--- config.mk ---
export PLATFORM = ihp-sg13g2
export DESIGN_NAME = sram_rd_pipe
export DESIGN_NICKNAME = d
export VERILOG_FILES = /design/src/rtl/sram_rd_pipe.sv
export SDC_FILE = /design/constraint.sdc
export NUM_CORES = 1
export LEC_CHECK = 0
export BUFFER_PORTS_ARGS = -buffer_cell sg13g2_buf_2
export CORE_MARGIN = 35
export CORE_UTILIZATION = 51
export CTS_BUF_LIST = sg13g2_buf_4
export DETAILED_ROUTE_END_ITERATION = 10
export GPL_ROUTABILITY_DRIVEN = 0
export PLACE_DENSITY = 0.87
export REMOVE_ABC_BUFFERS = 1
export SKIP_CTS_REPAIR_TIMING = 1
export SLEW_MARGIN = 20
export SYNTH_ARGS = -nofsm -noshare
export SYNTH_HDL_FRONTEND = slang
export SYNTH_SLANG_ARGS = --single-unit
--- constraint.sdc ---
create_clock -name clk -period 2.3 [get_ports clk]
set_input_delay 0.115 -clock clk [delete_from_list [all_inputs] [get_ports clk]]
set_output_delay 0.115 -clock clk [all_outputs]
set_load 0.01 [all_outputs]
--- src/rtl/sram_rd_pipe.sv ---
// sram_rd_pipe: LAT-deep valid/data delay line with hold, async clear and held output data
module sram_rd_pipe #(
  parameter int W = 32,
  parameter int LAT = 1
) (
  input  logic         clk,
  input  logic         rst,
  input  logic         hold,
  input  logic         req_v,
  input  logic [W-1:0] req_d,
  output logic         rvalid,
  output logic [W-1:0] rdata
);
  logic [LAT-1:0] v;
  logic [W-1:0] d [LAT];
  always_ff @(posedge clk or posedge rst) begin
    if (rst) begin
      v <= '0;
      for (int i = 0; i < LAT; i++) d[i] <= '0;
    end else if (!hold) begin
      v[0] <= req_v;
      if (req_v) d[0] <= req_d;
      for (int i = 1; i < LAT; i++) begin
        v[i] <= v[i-1];
        if (v[i-1]) d[i] <= d[i-1];
      end
    end
  end
  assign rvalid = v[LAT-1];
  assign rdata = d[LAT-1];
endmodule

--- ihp-sg13g2_excerpts/config.mk ---
# From ihp-sg13g2/config.mk (excerpt)
# The design's config.mk overrides what is set with ?=.
export DONT_USE_CELLS += \
sg13g2_lgcp_1 \
sg13g2_sighold \
sg13g2_slgcp_1 \
sg13g2_dfrbp_2
export IO_PLACER_V ?= Metal2
export IO_PLACER_H ?= Metal3
export CORE_MARGIN ?= 17.5
export PLACE_DENSITY ?= 0.65
export MIN_ROUTING_LAYER    ?= Metal2
export MAX_ROUTING_LAYER    ?= Metal5
--- ihp-sg13g2_excerpts/tech.lef ---
# From ihp-sg13g2/lef/sg13g2_tech.lef (excerpt)
LAYER Metal2
  TYPE ROUTING ;
  DIRECTION VERTICAL ;
  PITCH 0.48 ;
  WIDTH 0.20 ;
END Metal2
LAYER Metal3
  TYPE ROUTING ;
  DIRECTION HORIZONTAL ;
  PITCH 0.42 ;
  WIDTH 0.20 ;
END Metal3
LAYER Metal4
  TYPE ROUTING ;
  DIRECTION VERTICAL ;
  PITCH 0.48 ;
  WIDTH 0.20 ;
END Metal4
LAYER Metal5
  TYPE ROUTING ;
  DIRECTION HORIZONTAL ;
  PITCH 0.42 ;
  WIDTH 0.20 ;
END Metal5
# From ihp-sg13g2/lef/sg13g2_stdcell.lef (excerpt)
SITE CoreSite
  CLASS CORE ;
  SIZE 0.48 BY 3.78 ;
END CoreSite
--- ihp-sg13g2_excerpts/setRC.tcl ---
# From ihp-sg13g2/setRC.tcl (excerpt)
# Resistance in kohm and capacitance in pF, per um of wire. Final timing uses extracted values instead.
set_layer_rc -layer Metal2 -resistance 2.53519E-03 -capacitance 1.69121E-04
set_layer_rc -layer Metal3 -resistance 1.54329E-03 -capacitance 1.82832E-04
set_layer_rc -layer Metal4 -resistance 6.31424E-04 -capacitance 1.66454E-04
set_layer_rc -layer Metal5 -resistance 6.84051E-04 -capacitance 8.57431E-05
set_wire_rc -signal -resistance 2.07259E-03 -capacitance 1.73072E-04
set_wire_rc -clock -resistance 2.48603E-03 -capacitance 1.44812E-04
--- ihp-sg13g2_excerpts/cells.lib ---
/* An excerpt, not the whole library; the values are those that the flow read. It holds, for a
   selection of cell families, the type with the most total area after synthesis of the first run.
   Some cells of the worst setup path after synthesis of the first run are included. Delay tables
   are given for some arcs of that path, cut to the rows and columns near its slews and loads. Of an
   arc's conditions, only those that set its delay on the path are kept. Other cells, attributes and
   tables are omitted. */
/* ihp-sg13g2/lib/sg13g2_stdcell_typ_1p20V_25C.lib */
library (sg13g2_stdcell_typ_1p20V_25C) {
  delay_model : table_lookup;
  capacitive_load_unit (1,pf);
  leakage_power_unit : "1pW";
  time_unit : "1ns";
  voltage_unit : "1V";
  nom_temperature : 25;
  nom_voltage : 1.2;
  operating_conditions (sg13g2_stdcell_typ_1p20V_25C) {
    process : 1;
    temperature : 25;
    voltage : 1.2;
  }
  lu_table_template (TIMING_DELAY_7x7ds1) {
    variable_1 : input_net_transition;
    variable_2 : total_output_net_capacitance;
  }
  cell (sg13g2_buf_16) {
    area : 45.36;
    cell_leakage_power : 1385.39;
    pin (X) {
      direction : "output";
      function : "A";
      max_capacitance : 4.8;
      timing () {
        related_pin : "A";
        timing_sense : positive_unate;
        timing_type : combinational;
        cell_rise (TIMING_DELAY_7x7ds1) {
          index_1 ("0.0186, 0.0966");
          index_2 ("0.001, 0.3744");
          values ( \
            "0.0559696, 0.129942", \
            "0.09361, 0.168776" \
          );
        }
      }
    }
    pin (A) {
      direction : "input";
      capacitance : 0.0170499;
    }
  }
  cell (sg13g2_buf_8) {
    area : 23.5872;
    pin (X) {
      direction : "output";
      function : "A";
      max_capacitance : 2.4;
      timing () {
        related_pin : "A";
        timing_sense : positive_unate;
        timing_type : combinational;
        cell_rise (TIMING_DELAY_7x7ds1) {
          index_1 ("0.0186, 0.0966, 0.174");
          index_2 ("0.001, 0.1872");
          values ( \
            "0.0558704, 0.128711", \
            "0.0936785, 0.167695", \
            "0.118276, 0.194256" \
          );
        }
      }
    }
    pin (A) {
      direction : "input";
      capacitance : 0.00856578;
    }
  }
  cell (sg13g2_dfrbpq_1) {
    area : 48.9888;
    cell_leakage_power : 510.516;
    pin (Q) {
      direction : "output";
      function : "IQ";
      max_capacitance : 0.3;
    }
    pin (CLK) {
      direction : "input";
      capacitance : 0.00276968;
    }
    pin (D) {
      direction : "input";
      capacitance : 0.00141962;
    }
    pin (RESET_B) {
      direction : "input";
      capacitance : 0.00508666;
    }
    ff (IQ,IQN) {
      clear : "RESET_B'";
      clocked_on : "CLK";
      next_state : "D";
    }
  }
  cell (sg13g2_mux2_1) {
    area : 18.144;
    cell_leakage_power : 246.339;
    pin (X) {
      direction : "output";
      function : "(!S*A0)+(S*A1)";
      max_capacitance : 0.3;
      timing () {
        related_pin : "S";
        timing_sense : negative_unate;
        timing_type : combinational;
        when : "(A0 * !A1)";
        cell_fall (TIMING_DELAY_7x7ds1) {
          index_1 ("0.0186, 0.0966, 0.174");
          index_2 ("0.001, 0.0234");
          values ( \
            "0.138607, 0.204684", \
            "0.171992, 0.237997", \
            "0.193266, 0.259153" \
          );
        }
      }
    }
    pin (A0) {
      direction : "input";
      capacitance : 0.00278055;
    }
    pin (A1) {
      direction : "input";
      capacitance : 0.00288461;
    }
    pin (S) {
      direction : "input";
      capacitance : 0.00505031;
    }
  }
  cell (sg13g2_nor2b_2) {
    area : 12.7008;
    pin (Y) {
      direction : "output";
      function : "!(A+!B_N)";
      max_capacitance : 0.6;
      timing () {
        related_pin : "B_N";
        timing_sense : positive_unate;
        timing_type : combinational;
        cell_rise (TIMING_DELAY_7x7ds1) {
          index_1 ("0.0186, 0.0966");
          index_2 ("0.001, 0.0468, 0.078");
          values ( \
            "0.0785573, 0.213982, 0.30378", \
            "0.116584, 0.252127, 0.34221" \
          );
        }
      }
    }
    pin (A) {
      direction : "input";
      capacitance : 0.00567165;
    }
    pin (B_N) {
      direction : "input";
      capacitance : 0.00268047;
    }
  }
}
Cells and area after synthesis of the first run, for the excerpt's cell types
Instances and area
  dfrbpq_1: count 33, total area 1616.6 um^2
  mux2_1: count 29, total area 526.2 um^2
  buf_16: count 3, total area 136.1 um^2
  buf_8: count 1, total area 23.6 um^2
  nor2b_2: count 1, total area 12.7 um^2
  other types (3): count 5, total area 78.0 um^2
  total: count 72, total area 2393.2 um^2

Cell delays on the worst setup path before layout of the first run
Ideal clock, no wire load.
Start of the path
  kind: input-to-reg
  input arrival: 0.1150 ns
Arc by arc
  nor2b_2: arc B_N to Y, transitions rise to rise, slew at the input 0.0000 ns, fanout 1, load 0.0087 pF, arc delay 0.0923 ns
  buf_8: arc A to X, transitions rise to rise, slew at the input 0.0544 ns, fanout 6, load 0.0673 pF, arc delay 0.0993 ns
  buf_16: arc A to X, transitions rise to rise, slew at the input 0.0477 ns, fanout 10, load 0.0510 pF, arc delay 0.0800 ns
  mux2_1: arc S to X, transitions rise to fall, slew at the input 0.0278 ns, fanout 1, load 0.0014 pF, arc delay 0.1438 ns
At the end point
  arrival: 0.5304 ns
  required time: 2.1782 ns
  setup slack: 1.6478 ns

==> results of run 1 <==
[through the flow]
stage | cell area (um2) | hold WS [ns] | setup slack (ns) | std cells
after CTS | 3080 | 0.0857 | 1.30 | 160
after global routing | 3080 | 0.0744 | 1.27 | 160
after detailed placement | 2910 | 0.305 | 1.07 | 144
after floorplan | 2230 | 0.240 | 1.22 | 68
after global placement | 2910 | 0.304 | 1.12 | 144
final | 3080 | 0.0908 | 1.31 | 160
[final cells by class]
| cell class | instances | area (um2) | area share [%] |
|---|---|---|---|
| clock inverter | 7 | 38.1 | 1.24 |
| timing repair buffer | 76 | 675 | 21.9 |
| multi-input combinational | 34 | 611 | 19.9 |
| sequential | 33 | 1620 | 52.5 |
| clock buffer | 9 | 131 | 4.25 |
| inverter | 1 | 5.44 | 0.177 |
[routing by layer]
layer | vias to the layer above | GRT usage (%) | routed length [um]
Metal1 | 451 | - | -
Metal2 | 400 | 9.05 | 2930
Metal3 | 2 | 7.30 | 2850
Metal4 | 0 | 0 | 8
Metal5 | - | 0 | 0
[critical path, delay by kind of cell]
kind | cells | cell delay, ns
simple gates | 1 | 0.21
buf+inv | 3 | 0.53
mux | 1 | 0.23
[where the power goes]
part | total [mW] | internal, mW | switching [mW]
Sequential | 0.889 | 0.863 | 0.0260
Combinational | 0.180 | 0.104 | 0.0756
Clock | 0.291 | 0.152 | 0.138
Total | 1.36 | 1.12 | 0.240
[synthesized netlist by cell type]
master	instances	area, um2
buf_16	3	136
nor2b_2	1	12.7
mux2_2	3	59.9
a21o_1	1	12.7
dfrbpq_1	33	1620
mux2_1	29	526
buf_8	1	23.6
inv_1	1	5.44
[cells by family (layout without fill, tap and decap cells)]
logic type	Yosys count	after routing	synth area share [%]
compound gates	1	1	0.531
flops	33	33	67.6
mux	32	32	24.5
buf+inv	5	93	6.90
simple gates	1	1	0.531
[registers in the layout, indices dropped and copies added (netlist names)]
register and count:
rdata 32, rvalid 1
[final timing paths]
kind                           start        end  slack [ns]  cells after the start
max in group asynchronous        rst  rdata[20]        1.60                      4
max                            req_v   rdata[9]        1.31                      5
min reg2reg                rdata[23]  rdata[23]        0.32                      1
min                         req_d[2]   rdata[2]        0.09                      2
max reg2reg                 rdata[9]   rdata[9]        1.86                      1
min in group asynchronous        rst  rdata[15]        0.22                      2
==> flow_metrics.env, run 1 <==
export IMPL_status="completed"
export IMPL_first_iter_violations=33
export IMPL_ys_warn_count=1
export IMPL_post_route_min_period_ns=0.988
export IMPL_drc=0
export IMPL_irDropWorstVdd_mv=3.42
export IMPL_die_x_um=139
export IMPL_clk_pin_slew_ns=0.04
export IMPL_tap_cell_count=0
export IMPL_powerDensity_nw_per_um2=442
export IMPL_slew_headroom_pct=90.5
export IMPL_cts_tree="done"
export IMPL_cp_slowest_stage_delay_ns=0.26
export IMPL_synth_cell_types=8
export IMPL_nets=191
export IMPL_setup_worst_path_class="input port to flop"
export IMPL_rows=17
export IMPL_power_leakage_nw=104
export IMPL_setup_violations=0
export IMPL_track_usage_pct=4.06
export IMPL_syn_cell_area_um2=2390
export IMPL_drt_pass1_iterations=4
export IMPL_htree_levels=3
export IMPL_fmax_mhz=1010
export IMPL_finalCritPeriodShare_pct=43.0
export IMPL_port_buffer_count=68
export IMPL_layout_commonest_cell="buf_2"
export IMPL_cp_cell_sequence="buf_2, nor2b_2, buf_1, buf_1, mux2_2"
export IMPL_grt_pass1_vias=948
export IMPL_cts_made_buffers=9
export IMPL_worstPathArrival_ns=1.08
export IMPL_postLayoutCoreUtil_pct=70.3
export IMPL_slowest_stage="buf_1"
export IMPL_slew_violations=0
export IMPL_vias=853
export IMPL_fin_skew_ns=0
export IMPL_wl_per_cell_um=36.2
export IMPL_drive_gt1_share_pct=50.6
export IMPL_antenna_found_initial=0
export IMPL_clkSinkCount=33
export IMPL_grt_overflow_total=0
export IMPL_rsz0062_at_grt="false"
export IMPL_die_y_um=139
export IMPL_finalHoldViolations=0
export IMPL_setup_tns_ns=0
export IMPL_drv_fanout=0
export IMPL_fillers=198
export IMPL_final_antenna_net_count=0
export IMPL_maxCapViolCount=0
export IMPL_antenna_cells=0
export IMPL_dp_hpwl_mm=4.96
export IMPL_coreArea_um2=4380
export IMPL_syn_area_per_cell_um2=33.2
export IMPL_critPathMostFrequentCell="buf_1"
export IMPL_worstSkewPairLatency_ns=0.21
export IMPL_cts_root_buf="buf_4"
export IMPL_start_util_pct=54.6
export IMPL_cp_max_fo=8
export IMPL_hold_path_class="input port to flop"
export IMPL_dieArea_um2=19200
export IMPL_ys_seq_elements=33
export IMPL_critical_path_startpoint_type="input port"
export IMPL_syn_inst=72
export IMPL_crit_required_ns=2.40
export IMPL_drt_total_wl_mm=5.79
export IMPL_area_growth_pct=28.6
export IMPL_final_cell_mix="buf_2, dfrbpq_1, mux2_1"
export IMPL_ioPinCount=69
export IMPL_grt_pass1_wl_mm=7.96
export IMPL_viasPerCell=5.33
export IMPL_clockBufferDepth=2
export IMPL_grt_max_degree=9
export IMPL_power_mw=1.36
export IMPL_worst_pin_slew_ns=0.238
export IMPL_end_kind="flop"
export IMPL_yosysSeqAreaShare_pct=67.6
Note: power is estimated with default switching activity, not from simulation.
==> run 2, diff against run 1 <==
--- a/config.mk
+++ b/config.mk
@@ -5,13 +5,14 @@
 export SDC_FILE = /design/constraint.sdc
 export NUM_CORES = 1
 export LEC_CHECK = 0
+export ABC_AREA = 1
 export BUFFER_PORTS_ARGS = -buffer_cell sg13g2_buf_2
 export CORE_MARGIN = 35
-export CORE_UTILIZATION = 51
+export CORE_UTILIZATION = 45
 export CTS_BUF_LIST = sg13g2_buf_4
 export DETAILED_ROUTE_END_ITERATION = 10
 export GPL_ROUTABILITY_DRIVEN = 0
-export PLACE_DENSITY = 0.87
+export PLACE_DENSITY = 0.79
 export REMOVE_ABC_BUFFERS = 1
 export SKIP_CTS_REPAIR_TIMING = 1
 export SLEW_MARGIN = 20
==> constraint.sdc (replaced) <==
create_clock -name clk -period 0.9 [get_ports clk]
set_input_delay 0.045 -clock clk [delete_from_list [all_inputs] [get_ports clk]]
set_output_delay 0.045 -clock clk [all_outputs]
set_load 0.01 [all_outputs]
==> flow_metrics.env, run 2 <==
export IMPL_syn_inst=144
export IMPL_drv_fanout=0
export IMPL_ys_warn_count=1
export IMPL_worst_pin_slew_ns=0.220
export IMPL_grt_max_degree=9
export IMPL_area_growth_pct=32.6
export IMPL_vias=1203
export IMPL_yosysTopAreaCell="dfrbpq_1"
export IMPL_pwr_share_seq_pct=64.7
export IMPL_end_kind="output pin"
export IMPL_finalHoldViolations=0
export IMPL_sw_frac_of_total_pct=19.3
export IMPL_power_leakage_nw=165
export IMPL_fin_skew_ns=0
export IMPL_finalCritPeriodShare_pct=61.7
export IMPL_antenna_cells=0
export IMPL_ys_seq_elements=33
export IMPL_p_int_mw=2.81
export IMPL_cts_made_buffers=9
export IMPL_postLayoutCoreUtil_pct=62.1
export IMPL_setup_worst_path_class="flop to output pin"
export IMPL_nets=277
export IMPL_coreArea_um2=5910
export IMPL_synth_comb_area_leader="simple AND/OR/NAND/NOR gates"
export IMPL_synthSimpleGateAreaFrac_pct=35.2
export IMPL_drt_total_wl_mm=6.96
export IMPL_start_util_pct=46.8
export IMPL_port_buffer_count=68
export IMPL_htree_levels=3
export IMPL_hold_path_class="input port to flop"
export IMPL_register_area_um2=1620
export IMPL_clkSinkCount=33
export IMPL_grt_pass1_vias=1295
export IMPL_ys_top_cells_by_count="nand2_2, dfrbpq_1, nand3_1, nand2_1, buf_2"
export IMPL_track_usage_pct=4.18
export IMPL_clk_pin_slew_ns=0.04
export IMPL_clockBufferDepth=2
export IMPL_clockPowerShare_pct=21.3
export IMPL_grt_pass1_wl_mm=9.71
export IMPL_maxCapViolCount=0
export IMPL_multi_input_area_um2=985
export IMPL_irDropWorstVdd_mv=6.87
export IMPL_antenna_found_initial=0
export IMPL_switchingPower_mw=0.674
export IMPL_rsz0062_at_grt="false"
export IMPL_powerDensity_nw_per_um2=950
export IMPL_worstSkewPairLatency_ns=0.21
export IMPL_viasPerCell=4.89
export IMPL_cts_root_buf="buf_4"
export IMPL_die_x_um=148
export IMPL_layout_commonest_cell="buf_2"
export IMPL_wl_per_cell_um=28.3
export IMPL_critical_path_startpoint_type="flop"
export IMPL_slowest_stage="dfrbpq_1"
export IMPL_largest_register_ffs=32
export IMPL_drc=0
export IMPL_yosysMostFrequentCell="nand2_2"
export IMPL_ioPinCount=69
export IMPL_slew_violations=0
export IMPL_synth_cell_types=10
export IMPL_path_buf_inv=1
export IMPL_critPathTopFamily="flip-flops"
export IMPL_syn_area_per_cell_um2=19.2
export IMPL_synth_top_area_share_pct=58.3
export IMPL_first_iter_violations=46
export IMPL_drive_gt1_share_pct=57.3
export IMPL_final_antenna_net_count=0
export IMPL_cp_slowest_stage_delay_ns=0.20
export IMPL_cp_max_fo=2
export IMPL_grt_overflow_total=0
export IMPL_dp_hpwl_mm=5.92
export IMPL_setup_tns_ns=0
export IMPL_yosysSeqAreaShare_pct=58.3
export IMPL_p_comb_share_pct=14.1
export IMPL_fmax_mhz=1800
export IMPL_cts_tree="done"
export IMPL_post_route_min_period_ns=0.555
export IMPL_final_cell_mix="buf_2, nand2_2, dfrbpq_1"
export IMPL_cp_cell_sequence="buf_2"
export IMPL_synth_top_cells_by_area="dfrbpq_1, nand2_2, nand3_1, buf_8, buf_2"
export IMPL_slew_headroom_pct=91.2
export IMPL_drt_pass1_iterations=4
export IMPL_synthMuxAreaShare_pct=0
export IMPL_synth_compound_area_share_pct=0.327
export IMPL_dieArea_um2=22000
export IMPL_status="completed"
export IMPL_synth_xor_area_share_pct=0
export IMPL_setup_violations=0
export IMPL_worstPathArrival_ns=0.51
export IMPL_rows=20
export IMPL_syn_cell_area_um2=2770
export IMPL_tap_cell_count=0
export IMPL_fillers=318
export IMPL_crit_required_ns=0.85
export IMPL_die_y_um=148
export IMPL_synth_ff_type="dfrbpq_1"
[run 2: cell count changes after synthesis, sizes merged]
cell   delta
nand2    +65
mux2     -32
nand3    +32
buf       +6
inv       +2
a21o      -1
nor2b     -1
o21ai     +1
[run 2: final timing paths]
check                             to  slack (ns)  cells past startpoint      start
min in group asynchronous  rdata[30]        0.15                      2        rst
max reg2reg                   rvalid        0.46                      2     rvalid
min                        rdata[23]       0.008                      3  req_d[23]
max                         rdata[6]        0.34                      1   rdata[6]
min reg2reg                rdata[21]        0.29                      2  rdata[21]
max in group asynchronous  rdata[23]        0.47                      3        rst
[run 2: cells by family after synthesis]
kind of cell	Yosys count
and+or+nand+nor	97
buffers and inverters	13
DFF	33
AOI/OAI and AO/OA	1
[run 2: power by group through the flow]
stage / clock (mW) / combinational, mW / sequential [mW]
CTS: 0.762 / 0.494 / 2.26
global placement: 0 / 0.483 / 2.27
floorplan: 0 / 0.175 / 2.31
detailed placement: 0 / 0.491 / 2.28
finish: 0.742 / 0.491 / 2.26
global route: 0.815 / 0.542 / 2.27
[run 2: per-layer routing]
layer | track usage (%) | wire length (um) | vias to the layer above
Metal4 | 0 | 38 | 0
Metal1 | - | - | 691
Metal3 | 6.87 | 3090 | 4
Metal2 | 10.2 | 3830 | 508
Metal5 | 0 | 0 | -
[run 2: final cells by class]
cell class | instances | area share, %
Inverter | 3 | 0.593
Multi-Input combinational cell | 98 | 26.8
Sequential cell | 33 | 44.0
Timing Repair Buffer | 96 | 24.0
Clock buffer | 9 | 3.56
Clock inverter | 7 | 1.04
[run 2: metrics by stage]
stage	power [mW]	cells	hold slack (ns)	area, um2	setup WS, ns
after detailed placement	2.77	224	0.227	3410	0.210
after CTS	3.52	240	-0.000883	3580	0.329
after global routing	3.63	246	0.0000787	3670	0.296
after floorplan	2.48	134	0.152	2620	0.0647
final	3.49	246	0.00846	3670	0.345
after global placement	2.76	224	0.223	3410	0.222
[run 2: tightest hold or removal path, cell delays in order]
cell and delay, ns:
buf_2 0.06, nand3_1 0.04, nand2_2 0.04
